<file path="src/rtl/uart_pkg.sv">
// Shared types and constants for the UART transmit arbiter.
package uart_pkg;

  typedef enum logic [1:0] {
    StIdle,
    StSend,
    StWaitStart,
    StWaitDone
  } state_e;

  localparam int unsigned START_TO_DEFAULT = 16;
  localparam int unsigned GRANT_W          = 3;

  // Successor of a requester index, wrapping at n.
  function automatic logic [GRANT_W-1:0] rr_next(input logic [GRANT_W-1:0] idx,
                                                 input int unsigned        n);
    return (idx == GRANT_W'(n - 1)) ? '0 : idx + 1'b1;
  endfunction

endpackage

</file>
<file path="src/rtl/rr_pick.sv">
// Combinational round-robin picker: first eligible index at or after the pointer.
module rr_pick
  import uart_pkg::*;
#(
  parameter int unsigned NUM_REQ = 4
) (
  input  logic [NUM_REQ-1:0] eligible_i,
  input  logic [GRANT_W-1:0] rr_ptr_i,
  output logic [GRANT_W-1:0] winner_o,
  output logic               any_valid_o
);

  logic [2*NUM_REQ-1:0] rotated;
  logic [GRANT_W:0]     sum;

  // Doubling the mask lets a plain shift implement the wrap-around search.
  always_comb begin
    rotated     = {eligible_i, eligible_i} >> rr_ptr_i;
    winner_o    = '0;
    any_valid_o = 1'b0;
    sum         = '0;
    for (int off = 0; off < NUM_REQ; off++) begin
      if (!any_valid_o && rotated[off]) begin
        sum = {1'b0, rr_ptr_i} + (GRANT_W + 1)'(off);
        if (sum >= (GRANT_W + 1)'(NUM_REQ)) begin
          sum = sum - (GRANT_W + 1)'(NUM_REQ);
        end
        winner_o    = GRANT_W'(sum);
        any_valid_o = 1'b1;
      end
    end
  end

endmodule

</file>
<file path="src/rtl/uart_tx_arbiter.sv">
// Arbitrates byte streams from several requesters onto one UART transmitter,
// keeping packets contiguous and flagging start timeouts and overflows.
module uart_tx_arbiter
  import uart_pkg::*;
#(
  parameter int unsigned NUM_REQ  = 4,
  parameter int unsigned START_TO = START_TO_DEFAULT
) (
  input  logic                 clk,
  input  logic                 rst,
  input  logic [NUM_REQ-1:0]   req_valid,
  input  logic [8*NUM_REQ-1:0] req_data,
  input  logic [NUM_REQ-1:0]   req_last,
  output logic [NUM_REQ-1:0]   req_ready,
  output logic [7:0]           tx_data,
  output logic                 tx_send,
  input  logic                 tx_sending,
  input  logic                 tx_ovf,
  input  logic                 ovf_clr,
  output logic [GRANT_W-1:0]   grant_id,
  output logic                 busy,
  output logic                 ovf_err,
  output logic                 to_err
);

  localparam int unsigned CntW = (START_TO > 1) ? $clog2(START_TO) : 1;

  state_e              state_q, state_d;
  logic [7:0]          data_q, data_d;
  logic [GRANT_W-1:0]  grant_q, grant_d;
  logic                lock_q, lock_d;
  logic [GRANT_W-1:0]  lock_id_q, lock_id_d;
  logic [GRANT_W-1:0]  rr_ptr_q, rr_ptr_d;
  logic [CntW-1:0]     cnt_q, cnt_d;
  logic                ovf_q, ovf_d;
  logic                to_q, to_d;

  logic [NUM_REQ-1:0]  eligible;
  logic [GRANT_W-1:0]  winner;
  logic                any_valid;
  logic                accept;
  logic [7:0]          win_data;
  logic                win_last;
  logic                to_set;

  always_comb begin
    eligible = req_valid;
    if (lock_q) begin
      eligible = req_valid & (NUM_REQ'(1) << lock_id_q);
    end
  end

  rr_pick #(
    .NUM_REQ (NUM_REQ)
  ) u_rr_pick (
    .eligible_i  (eligible),
    .rr_ptr_i    (rr_ptr_q),
    .winner_o    (winner),
    .any_valid_o (any_valid)
  );

  // The transmitter has no reset, so a frame may still be running after ours ends.
  assign accept    = !rst && (state_q == StIdle) && !tx_sending && any_valid;
  assign req_ready = accept ? (NUM_REQ'(1) << winner) : '0;

  always_comb begin
    win_data = '0;
    win_last = 1'b0;
    for (int i = 0; i < NUM_REQ; i++) begin
      if (winner == GRANT_W'(i)) begin
        win_data = req_data[8*i +: 8];
        win_last = req_last[i];
      end
    end
  end

  always_comb begin
    state_d   = state_q;
    data_d    = data_q;
    grant_d   = grant_q;
    lock_d    = lock_q;
    lock_id_d = lock_id_q;
    rr_ptr_d  = rr_ptr_q;
    cnt_d     = cnt_q;
    to_set    = 1'b0;
    unique case (state_q)
      StIdle: begin
        if (accept) begin
          state_d = StSend;
          data_d  = win_data;
          grant_d = winner;
          if (win_last) begin
            lock_d   = 1'b0;
            rr_ptr_d = rr_next(winner, NUM_REQ);
          end else begin
            lock_d    = 1'b1;
            lock_id_d = winner;
          end
        end
      end
      StSend: begin
        state_d = StWaitStart;
        cnt_d   = '0;
      end
      StWaitStart: begin
        if (tx_sending) begin
          state_d = StWaitDone;
        end else if (cnt_q == CntW'(START_TO - 1)) begin
          // Drop the byte; a packet lock stays so the stream resumes in order.
          to_set  = 1'b1;
          state_d = StIdle;
        end else begin
          cnt_d = cnt_q + 1'b1;
        end
      end
      StWaitDone: begin
        if (!tx_sending) begin
          state_d = StIdle;
        end
      end
      default: state_d = StIdle;
    endcase
  end

  assign ovf_d = tx_ovf | (ovf_q & ~ovf_clr);
  assign to_d  = to_set | (to_q & ~ovf_clr);

  always_ff @(posedge clk or posedge rst) begin
    if (rst) begin
      state_q   <= StIdle;
      data_q    <= '0;
      grant_q   <= '0;
      lock_q    <= 1'b0;
      lock_id_q <= '0;
      rr_ptr_q  <= '0;
      cnt_q     <= '0;
      ovf_q     <= 1'b0;
      to_q      <= 1'b0;
    end else begin
      state_q   <= state_d;
      data_q    <= data_d;
      grant_q   <= grant_d;
      lock_q    <= lock_d;
      lock_id_q <= lock_id_d;
      rr_ptr_q  <= rr_ptr_d;
      cnt_q     <= cnt_d;
      ovf_q     <= ovf_d;
      to_q      <= to_d;
    end
  end

  assign tx_data  = data_q;
  assign tx_send  = (state_q == StSend);
  assign grant_id = grant_q;
  assign busy     = (state_q != StIdle);
  assign ovf_err  = ovf_q;
  assign to_err   = to_q;

endmodule

</file>
<file path="config.mk">
export PLATFORM = asap7
export DESIGN_NAME = uart_tx_arbiter
export DESIGN_NICKNAME = d
export VERILOG_FILES = /design/src/rtl/uart_pkg.sv /design/src/rtl/rr_pick.sv /design/src/rtl/uart_tx_arbiter.sv
export SDC_FILE = /design/constraint.sdc
export NUM_CORES = 1
export LEC_CHECK = 0
export BUFFER_PORTS_ARGS = -buffer_cell BUFx4_ASAP7_75t_R
export CAP_MARGIN = 20
export CORE_UTILIZATION = 58
export CORNER = TC
export CTS_CLUSTER_DIAMETER = 5
export CTS_CLUSTER_SIZE = 8
export DETAILED_ROUTE_END_ITERATION = 16
export GPL_ROUTABILITY_DRIVEN = 0
export HOLD_SLACK_MARGIN = 5.0
export PLACE_DENSITY_LB_ADDON = 0.15
export SKIP_LAST_GASP = 1
export SLEW_MARGIN = 10
export SYNTH_ARGS = -nofsm -noshare
export SYNTH_HDL_FRONTEND = slang
export SYNTH_HIERARCHICAL = 1
export SYNTH_MINIMUM_KEEP_SIZE = 0
export SYNTH_SLANG_ARGS = --single-unit
export TNS_END_PERCENT = 20
</file>
<file path="constraint.sdc">
# times in ps, capacitances in fF
create_clock -name clk -period 1060 [get_ports clk]
set_input_delay 53 -clock clk [delete_from_list [all_inputs] [get_ports clk]]
set_output_delay 53 -clock clk [all_outputs]
set_load 1 [all_outputs]
</file>
After elaboration in Yosys (flattened, before gate mapping)
Cells that the tools add are included.
- add/sub/neg operators: 9
- order comparisons: 4
- equal/unequal tests: 12
- shift operators: 3
- mux-type cells: 35
- bitwise logic cells: 7
- reductions and logical operators: 20
- operator list (operator ; count):
    two-way mux 8 bit ; 4
    two-way mux 3 bit ; 9
    two-way mux 4 bit ; 4
    >= comparator 4 x 3 -> 1 bit, second input constant ; 3
    two-way mux 1 bit ; 12
    AND reduction 3 bit ; 4
    subtractor 3 bit, second input constant ; 4
    adder 3 x 2 -> 4 bit, second input constant ; 2
    two-way mux 2 bit ; 4
    inequality test 2 bit, second input constant ; 4
    case mux 2 bit (4 select lines) ; 1
    case mux 4 bit (2 select lines) ; 1
    left shift 1 x 3 -> 4 bit, first input constant ; 2
    >> shifter 8 x 3 -> 4 bit ; 1
    == test 3 x 2 -> 1 bit, second input constant ; 2
    logical AND 1 bit ; 6
    zero test 1 bit ; 5
    adder 3 x 1 -> 4 bit, second input constant ; 1
    adder 4 x 1 -> 4 bit, second input constant ; 1
    bitwise AND 4 bit ; 1
    == test 2 bit, second input constant ; 2
    == test 4 bit, second input constant ; 1
    nonzero test 2 bit ; 2
    adder 3 x 1 -> 3 bit, second input constant ; 1
    other kinds (10) ; 13
- flip-flop bits (word level): 26
- input port bits: 45
- output and inout port bits: 19
- word-level logic and storage cells: 99

Depth between registers and ports, before layout
- depth after elaboration: 21
- gate-level depth with buffers: 13
- depth with buffers taken out: 13

By module
Netlist, hierarchy kept.
- by module, submodules not included (module ; instances ; cells an instance ; area each (µm²) ; sequential area each (µm²)):
    uart_tx_arbiter ; 1 ; 191 ; 24.480 ; 9.856
    rr_pick ; 1 ; 47 ; 4.695 ; 0.000

Least setup slack after synthesis
OpenSTA, ideal clock, no wires.
- path type: flip-flop to output port
- start point: reg lock_id_q[0]
- end point: out req_ready[0]
- arrival: 385.6 ps
- data required time: 1007.0 ps
- path slack: 621.4 ps
- cell stages (with the launch flop): 14
- path buffers: 1
- cells stage by stage: DFFASRHQNx1 INVx1 AND3x1 OA21x2 NAND2x1 OA211x2 OR2x2 NAND2x1 OR3x1 INVx1 OR4x2 BUFx6f OR4x1 INVx2
- word-level cells in the longest chain between the ends: 16
- elaborated cells between the ends (all ways): 21
- those cells by class: shift: 3; mux: 10; bitwise: 1; reduce/logical: 7
- RTL lines (element ; RTL line ; source):
    from (decl) ; uart_tx_arbiter.sv:32 ; logic [GRANT_W-1:0] lock_id_q, lock_id_d;
    from (signal assigned) ; uart_tx_arbiter.sv:144 ; lock_id_q <= lock_id_d;
    left shift 1 x 3 -> 4 bit (*) ; uart_tx_arbiter.sv:49 ; eligible = req_valid & (NUM_REQ'(1) << lock_id_q);
    bitwise AND 4 bit (*) ; uart_tx_arbiter.sv:49 ;
    two-way mux 4 bit (*) ; uart_tx_arbiter.sv:48 ; if (lock_q) begin
    net eligible[3] ; uart_tx_arbiter.sv:38 ; logic [NUM_REQ-1:0] eligible;
    >> shifter 8 x 3 -> 4 bit (*) ; rr_pick.sv:18 ; rotated = {eligible_i, eligible_i} >> rr_ptr_i;
    two-way mux 1 bit ; rr_pick.sv:23 ; if (!any_valid_o && rotated[off]) begin
    zero test 1 bit ; rr_pick.sv:23 ;
    logical AND 1 bit ; rr_pick.sv:23 ;
    (+2 left out) ; n/a ;
    logical AND 1 bit ; rr_pick.sv:23 ;
    two-way mux 1 bit ; rr_pick.sv:23 ;
    zero test 1 bit ; rr_pick.sv:23 ;
    logical AND 1 bit ; rr_pick.sv:23 ;
    two-way mux 1 bit (*) ; rr_pick.sv:23 ;
    net any_valid ; uart_tx_arbiter.sv:40 ; logic any_valid;
    logical AND 1 bit (*) ; uart_tx_arbiter.sv:63 ; assign accept = !rst && (state_q == StIdle) && !tx_sending && any_valid;
    two-way mux 4 bit (*) ; uart_tx_arbiter.sv:64 ; assign req_ready = accept ? (NUM_REQ'(1) << winner) : '0;
    to (decl) ; uart_tx_arbiter.sv:14 ; output logic [NUM_REQ-1:0] req_ready,
Mark *: on every way through the listed nets, which the timed path passes. The rest lies on a longest branch.

Worst setup path after layout
- start point: reg lock_id_q[0]
- end point: out req_ready[1]
- word-level cells in the longest chain between the ends: 16
- elaborated cells between the ends (all ways): 21
- those cells by class: shift: 3; mux: 10; bitwise: 1; reduce/logical: 7
- RTL lines (element ; RTL line ; source):
    left shift 1 x 3 -> 4 bit (*) ; uart_tx_arbiter.sv:49 ;
    bitwise AND 4 bit (*) ; uart_tx_arbiter.sv:49 ;
    two-way mux 4 bit (*) ; uart_tx_arbiter.sv:48 ;
    net eligible[3] ; uart_tx_arbiter.sv:38 ;
    >> shifter 8 x 3 -> 4 bit (*) ; rr_pick.sv:18 ;
    two-way mux 1 bit ; rr_pick.sv:23 ;
    zero test 1 bit ; rr_pick.sv:23 ;
    logical AND 1 bit ; rr_pick.sv:23 ;
    (+2 left out) ; n/a ;
    logical AND 1 bit ; rr_pick.sv:23 ;
    two-way mux 1 bit ; rr_pick.sv:23 ;
    zero test 1 bit ; rr_pick.sv:23 ;
    logical AND 1 bit ; rr_pick.sv:23 ;
    two-way mux 3 bit (*) ; rr_pick.sv:23 ;
    net winner[1] ; uart_tx_arbiter.sv:39 ; logic [GRANT_W-1:0] winner;
    left shift 1 x 3 -> 4 bit (*) ; uart_tx_arbiter.sv:64 ;
    two-way mux 4 bit (*) ; uart_tx_arbiter.sv:64 ;
Marked as above.

==> summary.txt <==
Status
  • Status: completed

Critical path
  • Critical-path top delay cell: AO221x1
  • R2r worst-path depth: 13
  • Crit end category: output port
  • Crit path buf inv count: 3
  • Slowest Stage Delay on Critical Path: just under 100 ps
  • CP Data Arrival Time: 535 ps
  • Worst-path maximum fanout: 29
  • CP Class: flip-flop to output port
  • Nature of the critical path startpoint: flip-flop
  • Crit path required time: 1007 ps
  • Crit-path cells: INVx1 -> AND3x1 -> OA21x2 -> NAND2x1 -> OA211x2 -> OR2x2 -> AND4x1 -> AO221x1 -> INVx1 -> AND3x1 -> BUFx4
  • Family with the most delay on the worst path: compound AO/OA/AOI/OAI gates
  • Logic depth of the worst setup path including buffers: 11

Job
  • Max-cap violations: 0

Global route
  • GRT Total Usage: 0.0902
  • Vias in the first global route: around 2200
  • Overflow after GRT: 0
  • First-pass GRT wire length: 945 microns
  • Largest net degree at the start of global routing: 30

Cells and area
  • Proportion of layout cells with a drive suffix above 1: 0.418
  • Antenna diode count: 0
  • Final instance area: 36.8 sq um
  • Area grow syn2layout: 26.2%
  • Final nets: roughly 360

Clock network
  • Hold-fix buffer count after cts: 0
  • CTS buffer count: 3
  • Clock insertion delay at the later pin of the skew report: 51 ps
  • TritonCTS clock tree: done
  • H-tree depth: 1
  • Sink Count: 26
  • Post-CTS sizing: 0
  • Longest Clk Path Bufs: 2
  • Setup bufs post-CTS: 0
  • Clock Tree Root: BUFx2
  • Clock transition at path regs: approximately 47 ps

Die
  • Height of the die: 9.09 microns
  • Core box area: approximately 47 sq um
  • Site Rows: 25
  • Initial Util: 0.616
  • Top Ports: 64
  • Die area: 82.7 sq um
  • Die Wd: 9.09 microns

Logic synthesis
  • Largest family of logic cells by synthesized area: compound AO/OA/AOI/OAI gates
  • Post-synthesis cell type count: 39
  • Synth async-reset ratio: 1.00
  • Simple-gate share of the synthesized area: 0.234
  • Mean post-synth cell area: 0.123 sq um
  • Synth Flop Type: DFFASRHQNx1
  • Xor/xnor share of the synthesized area: 0.00550
  • Seq cells post-synth: 26
  • Complex-gate fraction of the synthesized area: 0.292
  • Register area share after synthesis: 0.338
  • Mapped cell area: 29.2 sq um
  • Post-synthesis adder-cell area fraction: 0
  • Synth Instances: 238
  • Synth warn: 33

Place
  • Port Buf Inserts: 63
  • Dpl hpwl: 452 microns
  • Placed Area: 36.5 sq um

Detailed routing
  • Iter 0 DRT Violations: 49
  • Drt wl/cell: ~1.5 microns
  • Routed via count: 2302
  • Via-to-Cell Ratio: 6.29
  • Pre-Repair DR Iteration Count: 4
  • Final ANT Viol Nets: 0
  • Drt total wl: 564 microns
  • DRC Markers: 0

Timing
  • Crit path time final: 588 ps
  • Final setup viols: 0
  • Fin crit share: 0.555
  • RSZ-0062 raised after global routing: false
  • Max-slew violation count: 0
  • FMAX: 1700 MHz
  • Max_slew headroom: 0.306
  • Post-Route Setup TNS: 0 ps
  • Hold Violations, Final: 0
  • Worst Skew: 7.06 ps
  • Least-Margin Pin Slew: about 220 ps

Power
  • Pwr per Cell Area: ~6200 mW/mm^2
  • Total power: 0.228 mW
  • VDD IR-drop max: 1.85 mV
  • Leak Pwr: roughly 28 nW

Hold path
  • Worst Hold Class: input port to flip-flop
  • Depth of the worst hold-timing path: 2
## per-layer routing
metal | routed length (microns) | GRT usage | up-vias
M7 | 0 | 0 | -
M6 | 0 | 0 | 0
M5 | 25 | 0.0325 | 0
M4 | 78 | 0.0455 | 31
M3 | 272 | 0.179 | 164
M2 | 188 | 0.184 | 1175
M1 | - | - | 932
## worst paths after layout
| kind | start | end | slack [ps] |
|---|---|---|---|
| setup / recovery | lock_id_q[0] | req_ready[1] | 472 |
| hold / removal | tx_ovf | ovf_err | 19 |
| setup reg to reg | lock_id_q[0] | lock_id_q[1] | 530 |
| hold reg to reg | tx_data[3] | tx_data[3] | 54 |
| max in group asynchronous | rst | tx_data[0] | 960 |
| min in group asynchronous | rst | cnt_q[1] | 58 |
## cell families after synthesis
group | after synthesis
other cells | 2
flops | 26
compound gates | 76
xor+xnor | 1
buf+inv | 59
simple gates | 74
## where the power goes
part | switching, mW | internal, mW | total (mW)
clock | 0.00881 | 0.00336 | 0.0122
combinational | 0.0784 | 0.0835 | 0.162
sequential | 0.0106 | 0.0436 | 0.0542
## layout by cell type (no fill, tap or decap), drive strengths merged
master,n
BUF,66
INV,46
DFFASRHQN,26
TIEHI,26
AO21,22
AND2,17
OA21,17
NAND2,17
OAI21,12
AND3,11
OA211,10
OR3,7
AO221,7
OR2,6
OR4,6
NOR2,4
AND4,3
AO22,3
AND5,1
AOI211,1
AOI21,1
OR5,1
XOR2,1
OAI22,1
OA22,1
NOR3,1
AOI221,1
TIELO,1
## state kept, by name, summed over array words and instances (netlist names)
signal     flops
to_err         1
cnt_q          4
grant_id       3
lock_id_q      3
lock_q         1
ovf_err        1
state_q        2
tx_data        8
rr_ptr_q       3
## per-stage QoR
| stage | util | cells | setup WS (ps) | hold slack, ps |
|---|---|---|---|---|
| final | 0.777 | 366 | 472 | 18.7 |
| after global routing | 0.777 | 366 | 446 | 17.6 |
| after CTS | 0.777 | 366 | 472 | 18.8 |
| after detailed placement | 0.771 | 362 | 533 | 56.5 |
| after global placement | 0.771 | 362 | 538 | 56.5 |
| after floorplan | - | 263 | 621 | 54.8 |
## synth_stat cells (all sizes together), types with 3 or more instances
cell | n | area, sq um
AO21 | 22 | 1.92
OR3 | 7 | 0.612
AND3 | 11 | 0.962
AO221 | 7 | 1.08
OA21 | 17 | 1.74
NAND2 | 17 | 1.55
OR2 | 6 | 0.554
NOR2 | 4 | 0.350
OR4 | 6 | 0.627
AO22 | 3 | 0.423
OA211 | 10 | 1.17
AND4 | 3 | 0.306
BUF | 14 | 1.62
INV | 45 | 2.10
DFFASRHQN | 26 | 9.86
OAI21 | 12 | 1.40
AND2 | 17 | 1.49
## final cells by class
type,instances,area (sq um)
well taps,50,1.46
repair buffers,63,6.43
fillers,242,10.6
multi-input cells,151,15.5
flip-flops and latches,26,9.86
clock buffers,3,0.219
inverters,45,2.10
tie cells,27,1.18
clock inverters,1,0.0729
(Power assumes the default switching activity.)
